Note: the PDK is modified. The flow below ran on IHP SG13G2 with a modified .lib file, in which the cells' delays, pin capacitances and power were randomly rescaled. The results are therefore not those of the original IHP SG13G2. The other PDK files (.lef, .gds, wire RC) are unchanged.

## src/rtl/udp_arb_pkg.sv

```systemverilog
// Shared types and constants for the UDP transmit arbiter: FSM states,
// from-port offsets and default timing parameters.
package udp_arb_pkg;

  typedef enum logic [1:0] {
    ST_IDLE  = 2'd0,
    ST_GRANT = 2'd1,
    ST_GAP   = 2'd2
  } arb_state_e;

  localparam logic [7:0] PORT_RSP      = 8'd0;
  localparam logic [7:0] PORT_CC       = 8'd1;
  localparam logic [7:0] PORT_MIC      = 8'd2;
  localparam logic [7:0] PORT_WB       = 8'd3;
  localparam logic [7:0] PORT_DDC_BASE = 8'd11;

  localparam int DEF_GAP_CYCLES  = 4;
  localparam int DEF_WDOG_CYCLES = 2048;

  function automatic logic [7:0] ddc_port(input logic [2:0] idx);
    return PORT_DDC_BASE + {5'd0, idx};
  endfunction

endpackage

```

## src/rtl/udp_tx_arbiter_rr_pick.sv

```systemverilog
// Combinational round-robin picker: first set request at or above ptr,
// wrapping from NR-1 back to 0. Returns one-hot, index and a valid flag.
module rr_pick #(
  parameter int NR   = 8,
  parameter int IDXW = (NR > 1) ? $clog2(NR) : 1
) (
  input  logic [NR-1:0]   req,
  input  logic [IDXW-1:0] ptr,
  output logic [NR-1:0]   onehot,
  output logic [IDXW-1:0] idx,
  output logic            valid
);

  always_comb begin
    int j;
    logic [IDXW-1:0] jj;
    onehot = '0;
    idx    = '0;
    valid  = 1'b0;
    j      = 0;
    jj     = '0;
    for (int k = 0; k < NR; k++) begin
      // ptr is always below NR, so one subtraction is enough to wrap
      j = int'(ptr) + k;
      if (j >= NR) j = j - NR;
      jj = IDXW'(j);
      if (!valid && req[jj]) begin
        valid      = 1'b1;
        onehot[jj] = 1'b1;
        idx        = jj;
      end
    end
  end

endmodule

```

## src/rtl/udp_tx_arbiter.sv

```systemverilog
// Packet-level transmit arbiter for the UDP sender: fixed-priority classes
// plus round-robin DDCs. Optional grant watchdog via UDP_TX_WATCHDOG_EN.
//
// state    | meaning
// ST_IDLE  | no grant; evaluate eligible requests, grant winner next edge
// ST_GRANT | one grant held until done, req fall, run fall or watchdog
// ST_GAP   | GAP_CYCLES enforced idle cycles, port_ID held
module udp_tx_arbiter
  import udp_arb_pkg::*;
#(
  parameter int NR          = 8,
  parameter int GAP_CYCLES  = DEF_GAP_CYCLES,
  parameter int WDOG_CYCLES = DEF_WDOG_CYCLES
) (
  input  logic          tx_clock,
  input  logic          reset_n,
  input  logic          run,
  input  logic          req_rsp,
  input  logic          req_cc,
  input  logic          req_mic,
  input  logic          req_wb,
  input  logic [NR-1:0] req_ddc,
  input  logic          done,
  output logic          gnt_rsp,
  output logic          gnt_cc,
  output logic          gnt_mic,
  output logic          gnt_wb,
  output logic [NR-1:0] gnt_ddc,
  output logic [7:0]    port_ID,
  output logic          busy,
  output logic          phy_ready,
  output logic          abort
);

  localparam int              IDXW     = (NR > 1) ? $clog2(NR) : 1;
  localparam logic [IDXW-1:0] LAST_IDX = IDXW'(NR - 1);
  localparam logic [7:0]      GAP_LOAD = 8'(GAP_CYCLES - 1);

  arb_state_e      state;
  logic [IDXW-1:0] ddc_ptr;
  logic [IDXW-1:0] ddc_ptr_next;
  logic            wb_token;
  logic [7:0]      gap_cnt;

  logic            elig_cc, elig_mic, elig_wb;
  logic [NR-1:0]   elig_ddc;
  logic [NR-1:0]   ddc_onehot;
  logic [IDXW-1:0] ddc_idx;
  logic            ddc_valid;

  logic            granted_live;
  logic            run_drop;
  logic            wdog_expired;
  logic            grant_end;

  assign elig_cc  = run & req_cc;
  assign elig_mic = run & req_mic;
  assign elig_wb  = run & req_wb & wb_token;
  assign elig_ddc = run ? req_ddc : '0;

  rr_pick #(
    .NR   (NR),
    .IDXW (IDXW)
  ) u_rr_pick (
    .req    (elig_ddc),
    .ptr    (ddc_ptr),
    .onehot (ddc_onehot),
    .idx    (ddc_idx),
    .valid  (ddc_valid)
  );

  assign ddc_ptr_next = (ddc_idx == LAST_IDX) ? '0 : ddc_idx + 1'b1;

  assign granted_live = (gnt_rsp & req_rsp) | (gnt_cc & req_cc) |
                        (gnt_mic & req_mic) | (gnt_wb & req_wb) |
                        (|(gnt_ddc & req_ddc));

  // The response class is the only one allowed while the radio is stopped
  assign run_drop  = ~run & ~gnt_rsp;
  assign grant_end = done | ~granted_live | run_drop | wdog_expired;

`ifdef UDP_TX_WATCHDOG_EN
  localparam int             WDW       = (WDOG_CYCLES > 1) ? $clog2(WDOG_CYCLES) : 1;
  localparam logic [WDW-1:0] WDOG_LOAD = WDW'(WDOG_CYCLES - 1);

  logic [WDW-1:0] wdog_cnt;

  // Reloaded in IDLE, so it always starts full on the first GRANT cycle
  always_ff @(posedge tx_clock or negedge reset_n) begin
    if (!reset_n) begin
      wdog_cnt <= '0;
    end else if (state == ST_IDLE) begin
      wdog_cnt <= WDOG_LOAD;
    end else if (state == ST_GRANT && wdog_cnt != '0) begin
      wdog_cnt <= wdog_cnt - 1'b1;
    end
  end

  assign wdog_expired = (state == ST_GRANT) && (wdog_cnt == '0);
`else
  assign wdog_expired = 1'b0;
`endif

  always_ff @(posedge tx_clock or negedge reset_n) begin
    if (!reset_n) begin
      state    <= ST_IDLE;
      gnt_rsp  <= 1'b0;
      gnt_cc   <= 1'b0;
      gnt_mic  <= 1'b0;
      gnt_wb   <= 1'b0;
      gnt_ddc  <= '0;
      port_ID  <= 8'd0;
      abort    <= 1'b0;
      ddc_ptr  <= '0;
      wb_token <= 1'b0;
      gap_cnt  <= 8'd0;
    end else begin
      abort <= 1'b0;
      case (state)
        ST_IDLE: begin
          if (run && (req_ddc == '0)) wb_token <= 1'b1;
          if (req_rsp) begin
            gnt_rsp <= 1'b1;
            port_ID <= PORT_RSP;
            state   <= ST_GRANT;
          end else if (elig_cc) begin
            gnt_cc  <= 1'b1;
            port_ID <= PORT_CC;
            state   <= ST_GRANT;
          end else if (elig_mic) begin
            gnt_mic <= 1'b1;
            port_ID <= PORT_MIC;
            state   <= ST_GRANT;
          end else if (elig_wb) begin
            gnt_wb   <= 1'b1;
            wb_token <= 1'b0;
            port_ID  <= PORT_WB;
            state    <= ST_GRANT;
          end else if (ddc_valid) begin
            gnt_ddc <= ddc_onehot;
            port_ID <= ddc_port(3'(ddc_idx));
            ddc_ptr <= ddc_ptr_next;
            state   <= ST_GRANT;
          end
        end
        ST_GRANT: begin
          if (grant_end) begin
            // done wins over a simultaneous req fall / run fall / timeout
            abort <= ~done;
            if (gnt_ddc[NR-1]) wb_token <= 1'b1;
            gnt_rsp <= 1'b0;
            gnt_cc  <= 1'b0;
            gnt_mic <= 1'b0;
            gnt_wb  <= 1'b0;
            gnt_ddc <= '0;
            gap_cnt <= GAP_LOAD;
            state   <= ST_GAP;
          end
        end
        ST_GAP: begin
          if (gap_cnt == 8'd0) begin
            port_ID <= 8'd0;
            state   <= ST_IDLE;
          end else begin
            gap_cnt <= gap_cnt - 8'd1;
          end
        end
        default: state <= ST_IDLE;
      endcase
    end
  end

  assign busy      = (state != ST_IDLE);
  assign phy_ready = ~(|gnt_ddc) & ~req_ddc[0];

endmodule

```

## config.mk

```make
export PLATFORM = ihp-sg13g2
export DESIGN_NAME = udp_tx_arbiter
export DESIGN_NICKNAME = d
export VERILOG_FILES = /design/src/rtl/udp_arb_pkg.sv /design/src/rtl/udp_tx_arbiter_rr_pick.sv /design/src/rtl/udp_tx_arbiter.sv
export SDC_FILE = /design/constraint.sdc
export NUM_CORES = 1
export LEC_CHECK = 0
export BUFFER_PORTS_ARGS = -buffer_cell sg13g2_buf_2
export CORE_MARGIN = 20
export CORE_UTILIZATION = 55
export DETAILED_ROUTE_END_ITERATION = 8
export LIB_FILES = /design/modified/sg13g2_stdcell_typ_1p20V_25C.lib
export PLACE_DENSITY = 0.77
export SLEW_MARGIN = 40
export SYNTH_ARGS = -nofsm -noshare
export SYNTH_HDL_FRONTEND = slang
export SYNTH_SLANG_ARGS = --single-unit
```

## constraint.sdc

```tcl
create_clock -name tx_clock -period 3.9 [get_ports tx_clock]
set_input_delay 0.78 -clock tx_clock [delete_from_list [all_inputs] [get_ports tx_clock]]
set_output_delay 0.78 -clock tx_clock [all_outputs]
set_load 0.03 [all_outputs]
```

## ihp-sg13g2_excerpts/config.mk

```make
# Excerpt of ihp-sg13g2/config.mk
# A value set with ?= is a default, which the design's own settings replace.
export DONT_USE_CELLS += \
sg13g2_lgcp_1 \
sg13g2_sighold \
sg13g2_slgcp_1 \
sg13g2_dfrbp_2
export CORE_MARGIN ?= 17.5
export PLACE_DENSITY ?= 0.65
export MIN_ROUTING_LAYER    ?= Metal2
export MAX_ROUTING_LAYER    ?= Metal5
```

## ihp-sg13g2_excerpts/tech.lef

```lef
# Excerpt of ihp-sg13g2/lef/sg13g2_tech.lef
LAYER Metal2
  TYPE ROUTING ;
  DIRECTION VERTICAL ;
  PITCH 0.48 ;
  WIDTH 0.20 ;
END Metal2
LAYER Metal3
  TYPE ROUTING ;
  DIRECTION HORIZONTAL ;
  PITCH 0.42 ;
  WIDTH 0.20 ;
END Metal3
LAYER Metal4
  TYPE ROUTING ;
  DIRECTION VERTICAL ;
  PITCH 0.48 ;
  WIDTH 0.20 ;
END Metal4
LAYER Metal5
  TYPE ROUTING ;
  DIRECTION HORIZONTAL ;
  PITCH 0.42 ;
  WIDTH 0.20 ;
END Metal5
# Excerpt of ihp-sg13g2/lef/sg13g2_stdcell.lef
SITE CoreSite
  CLASS CORE ;
  SIZE 0.48 BY 3.78 ;
END CoreSite
```

## ihp-sg13g2_excerpts/setRC.tcl

```tcl
# Excerpt of ihp-sg13g2/setRC.tcl
# kohm/um and pF/um, for estimates until the routed wires are extracted.
set_layer_rc -layer Metal2 -resistance 2.53519E-03 -capacitance 1.69121E-04
set_layer_rc -layer Metal3 -resistance 1.54329E-03 -capacitance 1.82832E-04
set_layer_rc -layer Metal4 -resistance 6.31424E-04 -capacitance 1.66454E-04
set_layer_rc -layer Metal5 -resistance 6.84051E-04 -capacitance 8.57431E-05
set_wire_rc -signal -resistance 2.07259E-03 -capacitance 1.73072E-04
set_wire_rc -clock -resistance 2.48603E-03 -capacitance 1.44812E-04
```

## ihp-sg13g2_excerpts/modified/cells.lib

```liberty
/* Modified .lib (not the original IHP SG13G2 values) */
/* An excerpt, not the whole library; the values are the modified ones that the flow read. It holds,
   for a selection of cell families, the type with the most instances after synthesis of the first
   run. It also covers part of the worst setup path after layout of the first run. Some of that
   path's arcs have their delay table, with only the index points near the path's slews and loads.
   Of an arc's conditions, only those that set its delay on the path are kept. The other tables are
   samples, cut to their first index points. Other cells, attributes and tables are omitted. */
/* /design/modified/sg13g2_stdcell_typ_1p20V_25C.lib (modified) */
library (sg13g2_stdcell_typ_1p20V_25C) {
  delay_model : table_lookup;
  capacitive_load_unit (1,pf);
  leakage_power_unit : "1pW";
  time_unit : "1ns";
  voltage_unit : "1V";
  input_threshold_pct_fall : 50;
  input_threshold_pct_rise : 50;
  nom_voltage : 1.2;
  output_threshold_pct_fall : 50;
  output_threshold_pct_rise : 50;
  slew_lower_threshold_pct_fall : 20;
  slew_lower_threshold_pct_rise : 20;
  slew_upper_threshold_pct_fall : 80;
  slew_upper_threshold_pct_rise : 80;
  power_lut_template (POWER_7x7ds1) {
    variable_1 : input_transition_time;
    variable_2 : total_output_net_capacitance;
  }
  lu_table_template (TIMING_DELAY_7x7ds1) {
    variable_1 : input_net_transition;
    variable_2 : total_output_net_capacitance;
  }
  power_lut_template (passive_POWER_7x1ds1) {
    variable_1 : input_transition_time;
  }
  cell (sg13g2_a21oi_1) {
    area : 9.072;
    pin (Y) {
      direction : "output";
      function : "!((A1*A2)+B1)";
      max_capacitance : 0.3;
      timing () {
        related_pin : "A2";
        timing_sense : negative_unate;
        timing_type : combinational;
        cell_rise (TIMING_DELAY_7x7ds1) {
          index_1 ("0.0966, 0.174");
          index_2 ("0.001, 0.0234");
          values ( \
            "0.0930994, 0.245993", \
            "0.112152, 0.277173" \
          );
        }
      }
    }
    pin (A1) {
      direction : "input";
      capacitance : 0.00232072;
      rise_capacitance : 0.00229916;
      fall_capacitance : 0.00234228;
    }
    pin (A2) {
      direction : "input";
      capacitance : 0.00234811;
      rise_capacitance : 0.00238378;
      fall_capacitance : 0.00231243;
    }
    pin (B1) {
      direction : "input";
      capacitance : 0.00221628;
      rise_capacitance : 0.00227058;
      fall_capacitance : 0.002162;
    }
  }
  cell (sg13g2_a22oi_1) {
    area : 10.8486;
    cell_leakage_power : 206.909;
    pin (Y) {
      direction : "output";
      function : "!((A1*A2)+(B1*B2))";
      max_capacitance : 0.3;
    }
    pin (A1) {
      direction : "input";
      capacitance : 0.00238978;
      rise_capacitance : 0.00237204;
      fall_capacitance : 0.00240752;
    }
    pin (A2) {
      direction : "input";
      capacitance : 0.00238368;
      rise_capacitance : 0.00242324;
      fall_capacitance : 0.00234413;
    }
    pin (B1) {
      direction : "input";
      capacitance : 0.00233916;
      rise_capacitance : 0.00244479;
      fall_capacitance : 0.00223354;
    }
    pin (B2) {
      direction : "input";
      capacitance : 0.00232185;
      rise_capacitance : 0.00237067;
      fall_capacitance : 0.00227304;
    }
  }
  cell (sg13g2_and2_1) {
    area : 9.072;
    cell_leakage_power : 194.03;
    pin (X) {
      direction : "output";
      function : "(A*B)";
      max_capacitance : 0.3;
    }
    pin (A) {
      direction : "input";
      capacitance : 0.00221203;
      rise_capacitance : 0.0022136;
      fall_capacitance : 0.00221044;
    }
    pin (B) {
      direction : "input";
      capacitance : 0.00220642;
      rise_capacitance : 0.00225286;
      fall_capacitance : 0.00215998;
    }
  }
  cell (sg13g2_and2_2) {
    area : 10.8864;
    pin (X) {
      direction : "output";
      function : "(A*B)";
      max_capacitance : 0.6;
      timing () {
        related_pin : "A";
        timing_sense : positive_unate;
        timing_type : combinational;
        cell_rise (TIMING_DELAY_7x7ds1) {
          index_1 ("0.0966, 0.174, 0.3294, 0.6408");
          index_2 ("0.001, 0.0468, 0.078");
          values ( \
            "0.150421, 0.25033, 0.30622", \
            "0.183473, 0.2858, 0.341829", \
            "0.23171, 0.338912, 0.394357", \
            "0.298717, 0.417046, 0.472669" \
          );
        }
      }
    }
    pin (A) {
      direction : "input";
      capacitance : 0.00220862;
      rise_capacitance : 0.0022121;
      fall_capacitance : 0.00220513;
    }
    pin (B) {
      direction : "input";
      capacitance : 0.0022213;
      rise_capacitance : 0.00227193;
      fall_capacitance : 0.00217068;
    }
  }
  cell (sg13g2_buf_1) {
    area : 7.2576;
    cell_leakage_power : 112.523;
    pin (X) {
      direction : "output";
      function : "A";
      max_capacitance : 0.3;
      timing () {
        related_pin : "A";
        timing_sense : positive_unate;
        timing_type : combinational;
        cell_rise (TIMING_DELAY_7x7ds1) {
          index_1 ("0.0966, 0.174");
          index_2 ("0.0234, 0.039, 0.0648");
          values ( \
            "0.256672, 0.331745, 0.455267", \
            "0.29374, 0.36867, 0.4924" \
          );
        }
      }
    }
    pin (A) {
      direction : "input";
      capacitance : 0.00185598;
      rise_capacitance : 0.00188004;
      fall_capacitance : 0.00183192;
    }
  }
  cell (sg13g2_dfrbpq_1) {
    area : 48.9888;
    cell_leakage_power : 561.568;
    pin (Q) {
      direction : "output";
      function : "IQ";
      max_capacitance : 0.3;
      timing () {
        related_pin : "CLK";
        timing_sense : non_unate;
        timing_type : rising_edge;
        cell_rise (TIMING_DELAY_7x7ds1) {
          index_1 ("0.0186, 0.0966");
          index_2 ("0.001, 0.0234, 0.039");
          values ( \
            "0.2204, 0.312394, 0.37347", \
            "0.273375, 0.36618, 0.427419" \
          );
        }
      }
    }
    pin (CLK) {
      direction : "input";
      capacitance : 0.00202187;
      rise_capacitance : 0.00216763;
      fall_capacitance : 0.00185181;
      internal_power () {
        rise_power (passive_POWER_7x1ds1) {
          index_1 ("0.0186, 0.0966, 0.174");
          values ( \
            "0.00817463, 0.00788877, 0.00790831" \
          );
        }
      }
    }
    pin (D) {
      direction : "input";
      capacitance : 0.00103632;
      rise_capacitance : 0.00102896;
      fall_capacitance : 0.0010437;
    }
    pin (RESET_B) {
      direction : "input";
      capacitance : 0.00371326;
      rise_capacitance : 0.00372051;
      fall_capacitance : 0.00370722;
    }
    ff (IQ,IQN) {
      clear : "RESET_B'";
      clocked_on : "CLK";
      next_state : "D";
    }
  }
  cell (sg13g2_inv_1) {
    area : 5.4432;
    cell_leakage_power : 97.655;
    pin (Y) {
      direction : "output";
      function : "!(A)";
      max_capacitance : 0.3;
      timing () {
        related_pin : "A";
        timing_sense : negative_unate;
        timing_type : combinational;
        cell_rise (TIMING_DELAY_7x7ds1) {
          index_1 ("0.0186, 0.0966, 0.174");
          index_2 ("0.001, 0.0234");
          values ( \
            "0.0271454, 0.112064", \
            "0.0525801, 0.16814", \
            "0.0652863, 0.21256" \
          );
        }
      }
    }
    pin (A) {
      direction : "input";
      capacitance : 0.00215059;
      rise_capacitance : 0.0021894;
      fall_capacitance : 0.00211178;
    }
  }
  cell (sg13g2_mux2_1) {
    area : 18.144;
    cell_leakage_power : 224.168;
    pin (X) {
      direction : "output";
      function : "(!S*A0)+(S*A1)";
      max_capacitance : 0.3;
    }
    pin (A0) {
      direction : "input";
      capacitance : 0.00244688;
      rise_capacitance : 0.00248425;
      fall_capacitance : 0.00240951;
    }
    pin (A1) {
      direction : "input";
      capacitance : 0.00253846;
      rise_capacitance : 0.00257567;
      fall_capacitance : 0.00250124;
    }
    pin (S) {
      direction : "input";
      capacitance : 0.00444427;
      rise_capacitance : 0.004485;
      fall_capacitance : 0.00440355;
    }
  }
  cell (sg13g2_mux2_2) {
    area : 19.9584;
    pin (X) {
      direction : "output";
      function : "(!S*A0)+(S*A1)";
      max_capacitance : 0.6;
      timing () {
        related_pin : "S";
        timing_sense : negative_unate;
        timing_type : combinational;
        when : "(A0 * !A1)";
        cell_fall (TIMING_DELAY_7x7ds1) {
          index_1 ("0.0966, 0.174, 0.3294, 0.6408");
          index_2 ("0.001, 0.0468, 0.078");
          values ( \
            "0.322839, 0.454512, 0.517705", \
            "0.358422, 0.489771, 0.553243", \
            "0.409594, 0.54087, 0.604022", \
            "0.484283, 0.615312, 0.679181" \
          );
        }
      }
    }
    pin (A0) {
      direction : "input";
      capacitance : 0.00243943;
      rise_capacitance : 0.00247416;
      fall_capacitance : 0.00240469;
    }
    pin (A1) {
      direction : "input";
      capacitance : 0.00253024;
      rise_capacitance : 0.00256509;
      fall_capacitance : 0.00249538;
    }
    pin (S) {
      direction : "input";
      capacitance : 0.00443712;
      rise_capacitance : 0.00447797;
      fall_capacitance : 0.00439626;
    }
  }
  cell (sg13g2_nand2_1) {
    area : 7.2576;
    cell_leakage_power : 99.1196;
    pin (Y) {
      direction : "output";
      function : "!(A*B)";
      max_capacitance : 0.3;
      internal_power () {
        related_pin : "B";
        rise_power (POWER_7x7ds1) {
          index_1 ("0.0186, 0.0966, 0.174");
          index_2 ("0.001, 0.0234, 0.039");
          values ( \
            "0.00163043, 0.00175375, 0.00173312", \
            "0.00150292, 0.00163996, 0.00164431", \
            "0.00160016, 0.00158842, 0.00161944" \
          );
        }
      }
    }
    pin (A) {
      direction : "input";
      capacitance : 0.00282821;
      rise_capacitance : 0.00286909;
      fall_capacitance : 0.00278734;
    }
    pin (B) {
      direction : "input";
      capacitance : 0.00291856;
      rise_capacitance : 0.00303411;
      fall_capacitance : 0.002803;
    }
  }
  cell (sg13g2_nand4_1) {
    area : 10.8864;
    pin (Y) {
      direction : "output";
      function : "!(A*B*C*D)";
      max_capacitance : 0.3;
      timing () {
        related_pin : "B";
        timing_sense : negative_unate;
        timing_type : combinational;
        cell_fall (TIMING_DELAY_7x7ds1) {
          index_1 ("0.0186, 0.0966");
          index_2 ("0.001, 0.0234, 0.039");
          values ( \
            "0.0726477, 0.254182, 0.378963", \
            "0.0990466, 0.28685, 0.412242" \
          );
        }
      }
    }
    pin (A) {
      direction : "input";
      capacitance : 0.00281361;
      rise_capacitance : 0.00284442;
      fall_capacitance : 0.00278279;
    }
    pin (B) {
      direction : "input";
      capacitance : 0.00295013;
      rise_capacitance : 0.00304484;
      fall_capacitance : 0.00285542;
    }
    pin (C) {
      direction : "input";
      capacitance : 0.00296849;
      rise_capacitance : 0.00307565;
      fall_capacitance : 0.00286133;
    }
    pin (D) {
      direction : "input";
      capacitance : 0.00293935;
      rise_capacitance : 0.00305884;
      fall_capacitance : 0.00281987;
    }
  }
  cell (sg13g2_nor2_1) {
    area : 7.2576;
    cell_leakage_power : 106.971;
    pin (Y) {
      direction : "output";
      function : "!(A+B)";
      max_capacitance : 0.3;
      timing () {
        related_pin : "A";
        timing_sense : negative_unate;
        timing_type : combinational;
        cell_rise (TIMING_DELAY_7x7ds1) {
          index_1 ("0.0186, 0.0966");
          index_2 ("0.001, 0.0234");
          values ( \
            "0.049918, 0.205771", \
            "0.0780766, 0.242808" \
          );
        }
      }
    }
    pin (A) {
      direction : "input";
      capacitance : 0.00285824;
      rise_capacitance : 0.00283145;
      fall_capacitance : 0.00288503;
    }
    pin (B) {
      direction : "input";
      capacitance : 0.00274392;
      rise_capacitance : 0.0028132;
      fall_capacitance : 0.00267462;
    }
  }
  cell (sg13g2_o21ai_1) {
    area : 9.072;
    cell_leakage_power : 127.906;
    pin (Y) {
      direction : "output";
      function : "!((A1+A2)*B1)";
      max_capacitance : 0.3;
      timing () {
        related_pin : "A1";
        timing_sense : negative_unate;
        timing_type : combinational;
        cell_rise (TIMING_DELAY_7x7ds1) {
          index_1 ("0.0186, 0.0966, 0.174");
          index_2 ("0.001, 0.0234");
          values ( \
            "0.0802098, 0.268352", \
            "0.114418, 0.307238", \
            "0.136661, 0.340518" \
          );
        }
      }
      internal_power () {
        related_pin : "B1";
        rise_power (POWER_7x7ds1) {
          index_1 ("0.0186, 0.0966");
          index_2 ("0.001, 0.0234");
          values ( \
            "0.00100116, 0.00130476", \
            "0.000910496, 0.00116523" \
          );
        }
      }
    }
    pin (A1) {
      direction : "input";
      capacitance : 0.00357384;
      rise_capacitance : 0.00367203;
      fall_capacitance : 0.00347566;
    }
    pin (A2) {
      direction : "input";
      capacitance : 0.00354104;
      rise_capacitance : 0.00373919;
      fall_capacitance : 0.00334288;
    }
    pin (B1) {
      direction : "input";
      capacitance : 0.00340221;
      rise_capacitance : 0.0034976;
      fall_capacitance : 0.00330682;
    }
  }
  cell (sg13g2_or2_1) {
    area : 9.072;
    cell_leakage_power : 109.15;
    pin (X) {
      direction : "output";
      function : "(A+B)";
      max_capacitance : 0.3;
      timing () {
        related_pin : "A";
        timing_sense : positive_unate;
        timing_type : combinational;
        cell_rise (TIMING_DELAY_7x7ds1) {
          index_1 ("0.0186, 0.0966, 0.174");
          index_2 ("0.001, 0.0234, 0.039");
          values ( \
            "0.0992054, 0.21532, 0.291762", \
            "0.164614, 0.281649, 0.358185", \
            "0.206795, 0.325361, 0.401824" \
          );
        }
      }
    }
    pin (A) {
      direction : "input";
      capacitance : 0.00199969;
      rise_capacitance : 0.00199203;
      fall_capacitance : 0.00200733;
    }
    pin (B) {
      direction : "input";
      capacitance : 0.00186067;
      rise_capacitance : 0.00190266;
      fall_capacitance : 0.00181867;
    }
  }
  cell (sg13g2_tielo) {
    area : 7.2576;
    cell_leakage_power : 94.8707;
    pin (L_LO) {
      direction : "output";
      function : "0";
    }
  }
  cell (sg13g2_xnor2_1) {
    area : 14.5152;
    cell_leakage_power : 305.784;
    pin (Y) {
      direction : "output";
      function : "!(A^B)";
      max_capacitance : 0.3;
      timing () {
        related_pin : "A";
        timing_sense : non_unate;
        timing_type : combinational;
        cell_rise (TIMING_DELAY_7x7ds1) {
          index_1 ("0.0186, 0.0966");
          index_2 ("0.001, 0.0234");
          values ( \
            "0.0712589, 0.244204", \
            "0.107339, 0.286344" \
          );
        }
      }
    }
    pin (A) {
      direction : "input";
      capacitance : 0.00556557;
      rise_capacitance : 0.00559843;
      fall_capacitance : 0.00553271;
    }
    pin (B) {
      direction : "input";
      capacitance : 0.00503743;
      rise_capacitance : 0.00505851;
      fall_capacitance : 0.00501634;
    }
  }
}
```

The following results are with the modified .lib, not the original.
* Cells and area after synthesis of the first run, for the excerpt's cell types *
cells by type
  cell type         number  area of all instances (sq um)
  nand2_1           52      377.4
  o21ai_1           38      344.7
  dfrbpq_1          32      1567.6
  nor2_1            31      225.0
  a22oi_1           23      249.5
  buf_1             23      166.9
  and2_1            17      154.2
  mux2_1            15      272.2
  a21oi_1           15      136.1
  inv_1             12      65.3
  nand4_1           11      119.8
  or2_1             8       72.6
  xnor2_1           3       43.5
  mux2_2            1       20.0
  and2_2            1       10.9
  tielo             1       7.3
  other types (20)  162     1896.0
  all cells         445     5729.0

* Slew, load and delay along the final worst setup path of the first run *
Loads are pin plus wire capacitance. Wire resistance can move a delay away from a plain table lookup.

launch
  path type = register to register
  clock arrival at the launching flip-flop = 0.3902 ns

arc by arc
  cell type  arc       edge in and out  wire delay to the input (ns)  input slew (ns)  load (pF)  arc delay (ns)  arrival at the output (ns)
  dfrbpq_1   CLK -> Q  rise -> rise     0.0000                        0.0590           0.0241     0.3426          0.7328
  buf_1      A -> X    rise -> rise     0.0004                        0.1462           0.0402     0.3608          1.0940
  mux2_2     S -> X    rise -> fall     0.0010                        0.2912           0.0221     0.4575          1.5525
  a22oi_1    A2 -> Y   fall -> rise     0.0002                        0.1094           0.0131     0.1880          1.7407
  mux2_1     A0 -> X   rise -> rise     0.0001                        0.1691           0.0382     0.4127          2.1535
  and2_2     A -> X    rise -> rise     0.0005                        0.2724           0.0110     0.2369          2.3910
  nand4_1    B -> Y    rise -> fall     0.0001                        0.0624           0.0297     0.3228          2.7138
  mux2_1     A0 -> X   fall -> fall     0.0004                        0.3600           0.0100     0.3789          3.0932
  a21oi_1    A2 -> Y   fall -> rise     0.0002                        0.1071           0.0044     0.1190          3.2124
  or2_1      A -> X    rise -> rise     0.0000                        0.0770           0.0037     0.1620          3.3744
  nand4_1    B -> Y    rise -> fall     0.0000                        0.0476           0.0091     0.1487          3.5231
  nand3_1    A -> Y    fall -> rise     0.0001                        0.1720           0.0034     0.0736          3.5968

end of the path
  data arrival time = 3.5968 ns
  data required time = 4.1235 ns
  setup slack = 0.5267 ns

The following results are with the modified .lib, not the original.
==> impl_metrics.yaml, run 1 <==
detailed_routing:
  wl_per_cell_um: 28.4
  viasPerCell: 7.38
  drt_pass1_iterations: 5
  drc: 0
  vias: 3483
  drtAntennaViolNets: 0
  wl_metal3_um: 6130
  drtIter0Drc: 278
  wl_metal2_um: 6380
  top_layer: "Metal5"
  route.metal4.wl_um: 870
  drt_wl_total_um: 13400
sta:
  fin_crit_sh_pct: 86.5
  rsz0062_at_grt: "no"
  worstMarginPinSlew_ns: 0.471
  layout_min_cycle_time_ns: 3.37
  slew_headroom_pct: 81.2
  clock_skew_ns: 0.0130
  finalMaxSlewViolations: 0
  timing.setup.tns_ns: 0
  drv_fanout: 0
  setup_viol_count_final: 0
  hold_viol_final: 0
  fmax_mhz: 296
die:
  die_w_um: 142
  io_pins: 39
  die-area_um2: 20200
  core_um2: 10000
  taps: 0
  start_util_pct: 57.3
  die_h_um: 142
  num_rows: 26
pwr:
  power_density_nw_per_um2: 302
  leakagePower_uw: 0.426
  peakVddDrop_uv: 2910
placed_design:
  dpl.cell_count: 463
  hpwl_um: 10800
  portBuffers: 35
  gp_congestion: 0.493
worst_setup_path:
  rrSetupSlack_ns: 0.53
  reg2reg_from: "ddc_ptr[0]"
  critPathLaunchType: "register"
  r2r-end: "port_ID[2]"
  required_ns: 4.12
  crit_chain: "buf_1 > mux2_2 > a22oi_1 > mux2_1 > and2_2 > nand4_1 > mux2_1 > a21oi_1 > or2_1 > nand4_1 > nand3_1"
  crit_path_end_kind: "register"
  crit_buf_inv: 1
  cp_slowest_cell: "mux2_2"
  crit_path_max_incr_delay_ns: 0.46
  worstRegToRegCells: 11
  crit_fanout: 8
  cp.arrival_ns: 3.60
  worstSetupPathType: "reg2reg"
  cp_top_family: "multiplexers"
layout:
  fin_cells: 472
  area_growth_syn_to_layout_pct: 2.63
  num_antenna_cells: 0
  drive_gt1_share_pct: 10.6
  nets: 490
yosys:
  synth.largest_area_cell: "dfrbpq_1"
  synth_common_cells: "nand2_1 (52), o21ai_1 (38), dfrbpq_1 (32)"
  synth_top_area_share_pct: 27.4
  synth_cell_types: 36
  syn_area_um2: 5730
  synth.most_common_cell: "nand2_1"
  ys_warn_count: 1
  syn_area_per_cell_um2: 12.9
  ys_top_cells_by_area: "dfrbpq_1 (27%), nand2_1 (6.6%), o21ai_1 (6.0%)"
  synth_top_flop_cell: "dfrbpq_1"
  ys_ff_latch: 32
  syn_inst: 445
  ys_seq_area_share_pct: 27.4
cts:
  clock_latency_ns: 0.40
  clk_pin_slew_worst_paths_ns: 0.06
  numCtsBuffers: 9
  cts_setup_buffers: 0
  cts.sinks: 32
  clock_path_buffers: 2
  htreeDepth: 3
  post_cts_resized: 0
  cts_hold_buf: 0
  cts_tree: "built"
  root_buffer: "buf_4"
worst_hold_path:
  min_from: "gap_cnt[4]"
  worstHoldPathCells: 2
  hold_end: "gap_cnt[4]"
  holdCritPathClass: "reg2reg"
grt:
  grt_max_degree: 9
  grt_overflow: 0
  grt_antenna_before_repair: 0
  gr-usage-all-layers_pct: 9.24
  grt_pass1_vias: 3335
  grt_pass1_wl_um: 21300
outcome:
  status: "complete, no violations"
flow_run:
  max_cap_violations: 0
==> sequential cells by signal, indices dropped and copies added, names as in the netlist <==
signal / count
wb_token: 1
gnt_rsp: 1
gnt_mic: 1
ddc_ptr: 3
gnt_ddc: 8
state: 2
port_ID: 5
gnt_cc: 1
gnt_wb: 1
gap_cnt: 8
abort: 1
==> cells by family (layout without fill, tap and decap cells) <==
family          count (synthesis)  in the layout  share of synthesized area (%)
compound gates                108            108                           20.4
mux                            18             18                           6.43
xor+xnor                        4              4                           1.01
buf+inv                        64             89                           10.8
other cells                     1              3                          0.127
flops                          32             32                           27.4
simple gates                  218            218                           33.9
==> worst min-delay path, delay by kind of cell, from the launching register on <==
| kind | cells | cell delay, ns |
|---|---|---|
| flip-flops | 1 | 0.26 |
| AND/OR/NAND/NOR | 1 | 0.04 |
| AO/OA/AOI/OAI | 1 | 0.06 |
==> cell type report <==
class / instances / area, µm²
Fill cell: 566 / 4120
Multi-Input combinational cell: 348 / 3540
Sequential cell: 32 / 1570
Timing Repair Buffer: 68 / 557
Clock buffer: 9 / 131
Inverter: 12 / 65.3
Tie cell: 3 / 21.8
==> stage by stage <==
stage | hold WS, ns | cell area (µm²) | util (%) | total power [µW] | worst slack (ns)
2_1_floorplan | 0.352 | 5740 | - | 1370 | 0.605
3_3_place_gp | 0.380 | 5750 | 57.5 | 1610 | 0.343
3_5_place_dp | 0.383 | 5750 | 57.5 | 1630 | 0.322
4_1_cts | 0.408 | 5880 | 58.8 | 1750 | 0.597
5_1_grt | 0.441 | 5880 | 58.8 | 1910 | 0.300
6_report | 0.406 | 5880 | 58.8 | 1780 | 0.527
==> routing by layer <==
metal,GRT usage [%],vias up
Metal1,-,1644
Metal2,23.1,1646
Metal3,14.7,190
Metal4,0.164,3
Metal5,0,-
==> cells in the final DEF, fill, tap and decap left out, drive strengths merged, types with 13 or more instances in the layout <==
master,n
buf,77
nand2,52
o21ai,38
dfrbpq,32
nor2,32
nand3,27
a22oi,23
nand2b,19
and2,18
a221oi,17
a21oi,17
mux2,16
nor2b,14
nor3,13
a21o,13
==> worst max path at each step <==
stage                from          to  cells past startpoint
2_1_floorplan  req_ddc[4]  port_ID[0]                     14
3_3_place_gp   req_ddc[0]  port_ID[3]                     12
3_5_place_dp   req_ddc[0]  port_ID[3]                     12
4_1_cts        ddc_ptr[0]  port_ID[2]                     11
5_1_grt        ddc_ptr[0]  port_ID[2]                     11
6_report       ddc_ptr[0]  port_ID[2]                     11
==> power breakdown <==
| group | switching (µW) | internal (µW) |
|---|---|---|
| registers | 81.0 | 456 |
| logic | 765 | 362 |
| clock network | 59.0 | 54.1 |
Note: power is estimated with default switching activity, not from simulation.
==> run 2: changes to the inputs <==
--- a/config.mk
+++ b/config.mk
@@ -10,7 +10,7 @@
 export CORE_UTILIZATION = 55
 export DETAILED_ROUTE_END_ITERATION = 8
 export LIB_FILES = /design/modified/sg13g2_stdcell_typ_1p20V_25C.lib
-export PLACE_DENSITY = 0.77
+export PLACE_DENSITY = 0.86
 export SLEW_MARGIN = 40
 export SYNTH_ARGS = -nofsm -noshare
 export SYNTH_HDL_FRONTEND = slang
The following results are with the modified .lib, not the original.
==> run 2 against run 1 <==
Effect of this change:
- die area did not move
- non-clock buffer count is 2 higher
- cell area rose by 0.28%
- sequential power hardly changed
- count of clock-buffer cells in the layout stayed put
- clock skew is 0.0056 ns lower
- core utilization rose by 0.16 points
- sequential cell count unchanged
- sequential share of layout area fell by 0.074 points
- critical path type unchanged
- largest cell class unchanged
==> impl_metrics.yaml, run 2 (synthesis gave the netlist of run 1 again) <==
die:
  core_um2: 10000
  die_h_um: 142
  num_rows: 26
  taps: 0
  start_util_pct: 57.3
  die_w_um: 142
  io_pins: 39
  die-area_um2: 20200
grt:
  grt_use_metal4_pct: 0.305
  grt_antenna_before_repair: 0
  use_metal2_pct: 21.7
  grt_busiest_layer: "Metal2"
  grt_overflow: 0
  grt_max_degree: 9
  gr-usage-metal3_pct: 14.3
  grt_pass1_vias: 3302
  gr-usage-all-layers_pct: 8.85
  grt_pass1_wl_um: 20500
pwr:
  seqPwrFrac_pct: 30.0
  p_switching_uw: 907
  clkPwrFrac_pct: 6.5
  p_sw_share_pct: 50.9
  combPwrFrac_pct: 63.5
  peakVddDrop_uv: 2500
  internal_power_uw: 873
  leakagePower_uw: 0.429
  power_uw: 1780
  power_density_nw_per_um2: 302
worst_setup_path:
  cp_top_family: "simple AND/OR/NAND/NOR gates"
  crit_buf_inv: 3
  critPathLaunch: "ddc_ptr[0]"
  crit_path_frequent_cell: "buf_1"
  crit_path_end_kind: "register"
  r2r-end: "port_ID[2]"
  required_ns: 4.13
  critPathLaunchType: "register"
  cp-endpoint: "port_ID[2]"
  cp.arrival_ns: 3.57
  reg2reg_from: "ddc_ptr[0]"
  cp_slowest_cell: "nand4_1"
  crit_cells: 13
  rrSetupSlack_ns: 0.56
  crit_chain: "buf_1 > buf_1 > nor3_1 > nand2_1 > and3_1 > a21o_1 > buf_1 > nand4_1 > mux2_1 > a21oi_1 > or2_1 > nand4_1 > nand3_1"
  worstRegToRegCells: 13
  crit_fanout: 8
  crit_path_max_incr_delay_ns: 0.38
  worstSetupPathType: "reg2reg"
sta:
  timing.hold.ws_ns: 0.416
  layout_min_cycle_time_ns: 3.34
  slew_headroom_pct: 83.4
  fin_crit_sh_pct: 85.6
  finalMaxSlewViolations: 0
  timing.setup.tns_ns: 0
  fmax_mhz: 300
  setup_viol_count_final: 0
  setup_slack_ns: 0.562
  drv_fanout: 0
  worstMarginPinSlew_ns: 0.416
  clock_skew_ns: 0.00742
  rsz0062_at_grt: "no"
  hold_viol_final: 0
layout:
  reg.largest.list: "gap_cnt x8, gnt_ddc x8, port_ID x5"
  nFillCells: 563
  most-common-layout-cells: "nand2_1 (52), o21ai_1 (38), buf_2 (36)"
  drive_gt1_share_pct: 10.8
  num_antenna_cells: 0
  nets: 492
  multiInputGateArea_um2: 3540
  final_util_pct: 59.0
  area_growth_syn_to_layout_pct: 2.91
  seq_area_um2: 1570
  final_common_cell: "nand2_1"
detailed_routing:
  vias: 3476
  drt_wl_total_um: 13200
  viasPerCell: 7.33
  drtIter0Drc: 305
  drt_pass1_iterations: 4
  wl_per_cell_um: 27.8
  drc: 0
  drtAntennaViolNets: 0
placed_design:
  portBuffers: 35
  hpwl_um: 10700
  pre_cts_ws_ns: 0.371
  gp_congestion: 0.504
cts:
  htreeDepth: 3
  clk_pin_slew_worst_paths_ns: 0.06
  cts.sinks: 32
  cts_setup_buffers: 0
  root_buffer: "buf_4"
  clock_latency_ns: 0.39
  cts_tree: "built"
  cts_hold_buf: 0
  post_cts_resized: 0
  numCtsBuffers: 9
  clock_path_buffers: 2
worst_hold_path:
  holdCritPathClass: "reg2reg"
flow_run:
  max_cap_violations: 0
outcome:
  status: "complete, no violations"
run 2: cell types whose count changed in the layout (fill, tap and decap cells not counted), sizes merged:
cell  previous run  this run
buf             77        79
run 2: layout make-up:
| class | instances | area share, % |
|---|---|---|
| clock buffer | 9 | 2.22 |
| multi-input combinational | 348 | 60.0 |
| sequential | 32 | 26.6 |
| tie | 3 | 0.369 |
| timing repair buffer | 70 | 9.72 |
| inverter | 12 | 1.11 |
run 2: per-stage QoR:
stage,cell area [µm²],std cells
after floorplan,5740,447
after global placement,5770,465
after detailed placement,5770,465
after CTS,5900,474
after global routing,5900,474
final,5900,474
run 2: how the worst min path moves through the flow:
| stage | from | end | slack [ns] | cells past startpoint |
|---|---|---|---|---|
| final | gap_cnt[4] | gap_cnt[4] | 0.42 | 2 |
| after global routing | gap_cnt[4] | gap_cnt[4] | 0.44 | 2 |
| after CTS | port_ID[4] | port_ID[4] | 0.42 | 2 |
| after detailed placement | port_ID[4] | port_ID[4] | 0.38 | 2 |
| after global placement | gap_cnt[4] | gap_cnt[4] | 0.37 | 2 |
| after floorplan | gap_cnt[4] | gap_cnt[4] | 0.35 | 2 |
run 2: power by group through the flow:
stage,Clock (µW),Combinational (µW),Sequential (µW)
final,116,1130,534
after floorplan,0,814,552
after global placement,0,1070,534
after global routing,131,1240,541
after CTS,118,1110,531
after detailed placement,0,1100,537
run 2: worst reg2reg max path, delay by kind of cell, from the launching register on:
kind                   cells  stage delay, ns
flip-flops                 1            0.33
AND/OR/NAND/NOR            7            1.19
multiplexers               1            0.36
AO/OA/AOI/OAI              2            0.27
buffers and inverters      3            1.02
run 2: routing by layer:
| layer | routed length [µm] | share of wire (%) | up-vias |
|---|---|---|---|
| Metal3 | 5990 | 45 | 213 |
| Metal5 | 0 | 0 | - |
| Metal4 | 997 | 7.6 | 0 |
| Metal2 | 6180 | 47 | 1613 |
| Metal1 | - | - | 1650 |
==> run 3: changes to the inputs <==
--- a/config.mk
+++ b/config.mk
@@ -10,8 +10,9 @@
 export CORE_UTILIZATION = 55
 export DETAILED_ROUTE_END_ITERATION = 8
 export LIB_FILES = /design/modified/sg13g2_stdcell_typ_1p20V_25C.lib
-export PLACE_DENSITY = 0.86
+export PLACE_DENSITY = 0.85
 export SLEW_MARGIN = 40
 export SYNTH_ARGS = -nofsm -noshare
 export SYNTH_HDL_FRONTEND = slang
+export SYNTH_HIERARCHICAL = 1
 export SYNTH_SLANG_ARGS = --single-unit
The following results are with the modified .lib, not the original.
==> run 3 against run 2 <==
Effect of this change:
- non-clock buffer count up 12
- via count up 7.1%
- wire length up 8.8%
- core utilization up 1.1 points
- global-route usage up 0.31 points
- cell area up 8.8%
- die area up 4.3%
- worst setup slack worse by 0.19 ns
- area after synthesis up 6.1%
- cell count up 5.5%
- sequential share of layout area down 2.2 points
- clock power up 7%
- critical path type unchanged
- critical endpoint unchanged
- highest routed layer is now Metal5
==> impl_metrics.yaml, run 3 <==
outcome:
  status: "complete, no violations"
worst_setup_path:
  worstSetupPathType: "reg2reg"
  crit_path_frequent_cell: "nor2_1"
  cp_slowest_cell: "a221oi_1"
  crit_buf_inv: 3
  critPathLaunchType: "register"
  cp_top_family: "simple AND/OR/NAND/NOR gates"
  crit_fanout: 8
  required_ns: 4.13
  cp.arrival_ns: 3.76
  crit_chain: "buf_2 > buf_1 > nand2b_1 > nor2_1 > a221oi_1 > nor4_1 > nor2_1 > nand4_1 > and4_1 > o21ai_1 > inv_1 > nor3_1 > mux2_1"
  crit_path_max_incr_delay_ns: 0.52
  crit_path_end_kind: "register"
sta:
  slew_headroom_pct: 75.3
  setup_viol_count_final: 0
  fin_crit_sh_pct: 90.4
  layout_min_cycle_time_ns: 3.52
  finalMaxSlewViolations: 0
  worstMarginPinSlew_ns: 0.619
  clock_skew_ns: 0.0132
  fmax_mhz: 284
  drv_fanout: 0
  rsz0062_at_grt: "no"
  hold_viol_final: 0
  timing.setup.tns_ns: 0
yosys:
  synth.most_common_cell: "o21ai_1"
  ys_ff_latch: 32
  synth_top_area_share_pct: 25.8
  syn_inst: 445
  synth_common_cells: "o21ai_1 (52), nor2_1 (51), dfrbpq_1 (32)"
  ys_seq_area_share_pct: 25.8
  synth_top_flop_cell: "dfrbpq_1"
  synth.largest_area_cell: "dfrbpq_1"
  syn_area_per_cell_um2: 13.7
  ys_warn_count: 4
  ys_top_cells_by_area: "dfrbpq_1 (26%), mux4_1 (8.8%), o21ai_1 (7.8%)"
  synth_cell_types: 36
  syn_area_um2: 6080
pwr:
  power_density_nw_per_um2: 304
  peakVddDrop_uv: 4160
  leakagePower_uw: 0.449
detailed_routing:
  drtIter0Drc: 391
  viasPerCell: 7.45
  drc: 0
  drt_pass1_iterations: 5
  vias: 3723
  wl_per_cell_um: 28.7
  drt_wl_total_um: 14300
  drtAntennaViolNets: 0
cts:
  post_cts_resized: 0
  cts_setup_buffers: 0
  root_buffer: "buf_4"
  clock_latency_ns: 0.41
  cts_hold_buf: 0
  cts.sinks: 32
  htreeDepth: 3
  cts_tree: "built"
  clock_path_buffers: 2
  clk_pin_slew_worst_paths_ns: 0.06
  numCtsBuffers: 9
grt:
  gr-usage-all-layers_pct: 9.16
  grt_pass1_wl_um: 22500
  grt_antenna_before_repair: 0
  grt_max_degree: 9
  grt_overflow: 0
  grt_pass1_vias: 3373
layout:
  drive_gt1_share_pct: 11.2
  area_growth_syn_to_layout_pct: 5.58
  reg.largest.list: "gap_cnt x8, gnt_ddc x8, port_ID x5"
  num_antenna_cells: 0
  final_util_pct: 60.1
  final_common_cell: "o21ai_1"
  nets: 518
  nFillCells: 584
  most-common-layout-cells: "o21ai_1 (52), nor2_1 (51), buf_1 (44)"
flow_run:
  max_cap_violations: 0
die:
  die_w_um: 145
  io_pins: 39
  start_util_pct: 56.9
  die_h_um: 145
  core_um2: 10700
  num_rows: 27
  taps: 0
  die-area_um2: 21100
placed_design:
  portBuffers: 35
  gp_congestion: 0.550
  hpwl_um: 11600
worst_hold_path:
  holdCritPathClass: "reg2reg"
[run 3: cell type report]
type	instances	area (µm²)	area share, %
clock buffer	9	131	2.04
timing repair buffer	82	664	10.3
inverter	28	152	2.37
multi-input combinational	346	3880	60.5
sequential	32	1570	24.4
tie	3	21.8	0.339
[run 3: final timing paths]
check,from,to,slack (ns),cells after the start
setup / recovery,ddc_ptr[1],port_ID[2],0.38,13
hold / removal,gap_cnt[7],gap_cnt[7],0.42,2
setup reg to reg,ddc_ptr[1],port_ID[2],0.38,13
hold reg to reg,gap_cnt[7],gap_cnt[7],0.42,2
max in group asynchronous,reset_n,ddc_ptr[2],2.28,3
min in group asynchronous,reset_n,gap_cnt[2],0.75,1
[run 3: tightest hold or removal path, stage by stage (launching register included)]
cell	delay, ns
dfrbpq_1	0.28
inv_1	0.06
a221oi_1	0.04
[run 3: where the power goes]
group / internal [µW] / total, µW / switching, µW
registers: 462 / 561 / 98.9
logic: 455 / 1270 / 810
clock network: 54.3 / 124 / 69.2
total: 972 / 1950 / 978
[run 3: cells by family (layout without fill, tap and decap cells)]
kind of cell           Yosys count  count (layout)  share of synthesized area (%)
flip-flops                      32              32                           25.8
other                            1               3                          0.119
buffers and inverters           66             119                           10.2
AND/OR/NAND/NOR                187             187                           27.5
XOR/XNOR                         2               2                          0.478
multiplexers                    37              37                           15.6
AO/OA/AOI/OAI                  120             120                           20.3
[run 3: per-stage QoR]
step           total power (µW)  setup WS [ns]  cell area [µm²]  cells  hold slack [ns]
6_report                   1950          0.376             6420    500            0.420
2_1_floorplan              1520          0.519             6090    447            0.355
5_1_grt                    2080          0.154             6420    500            0.443
3_5_place_dp               1790          0.118             6290    491            0.384
4_1_cts                    1920          0.463             6420    500            0.412
3_3_place_gp               1750          0.191             6290    491            0.376
[run 3: metal layers]
metal   wire [µm]  up-vias  track usage, %
Metal5         14        -               0
Metal1          -     1740               -
Metal2       6890     1715            24.4
Metal4       1310        2           0.350
Metal3       6110      266            13.3
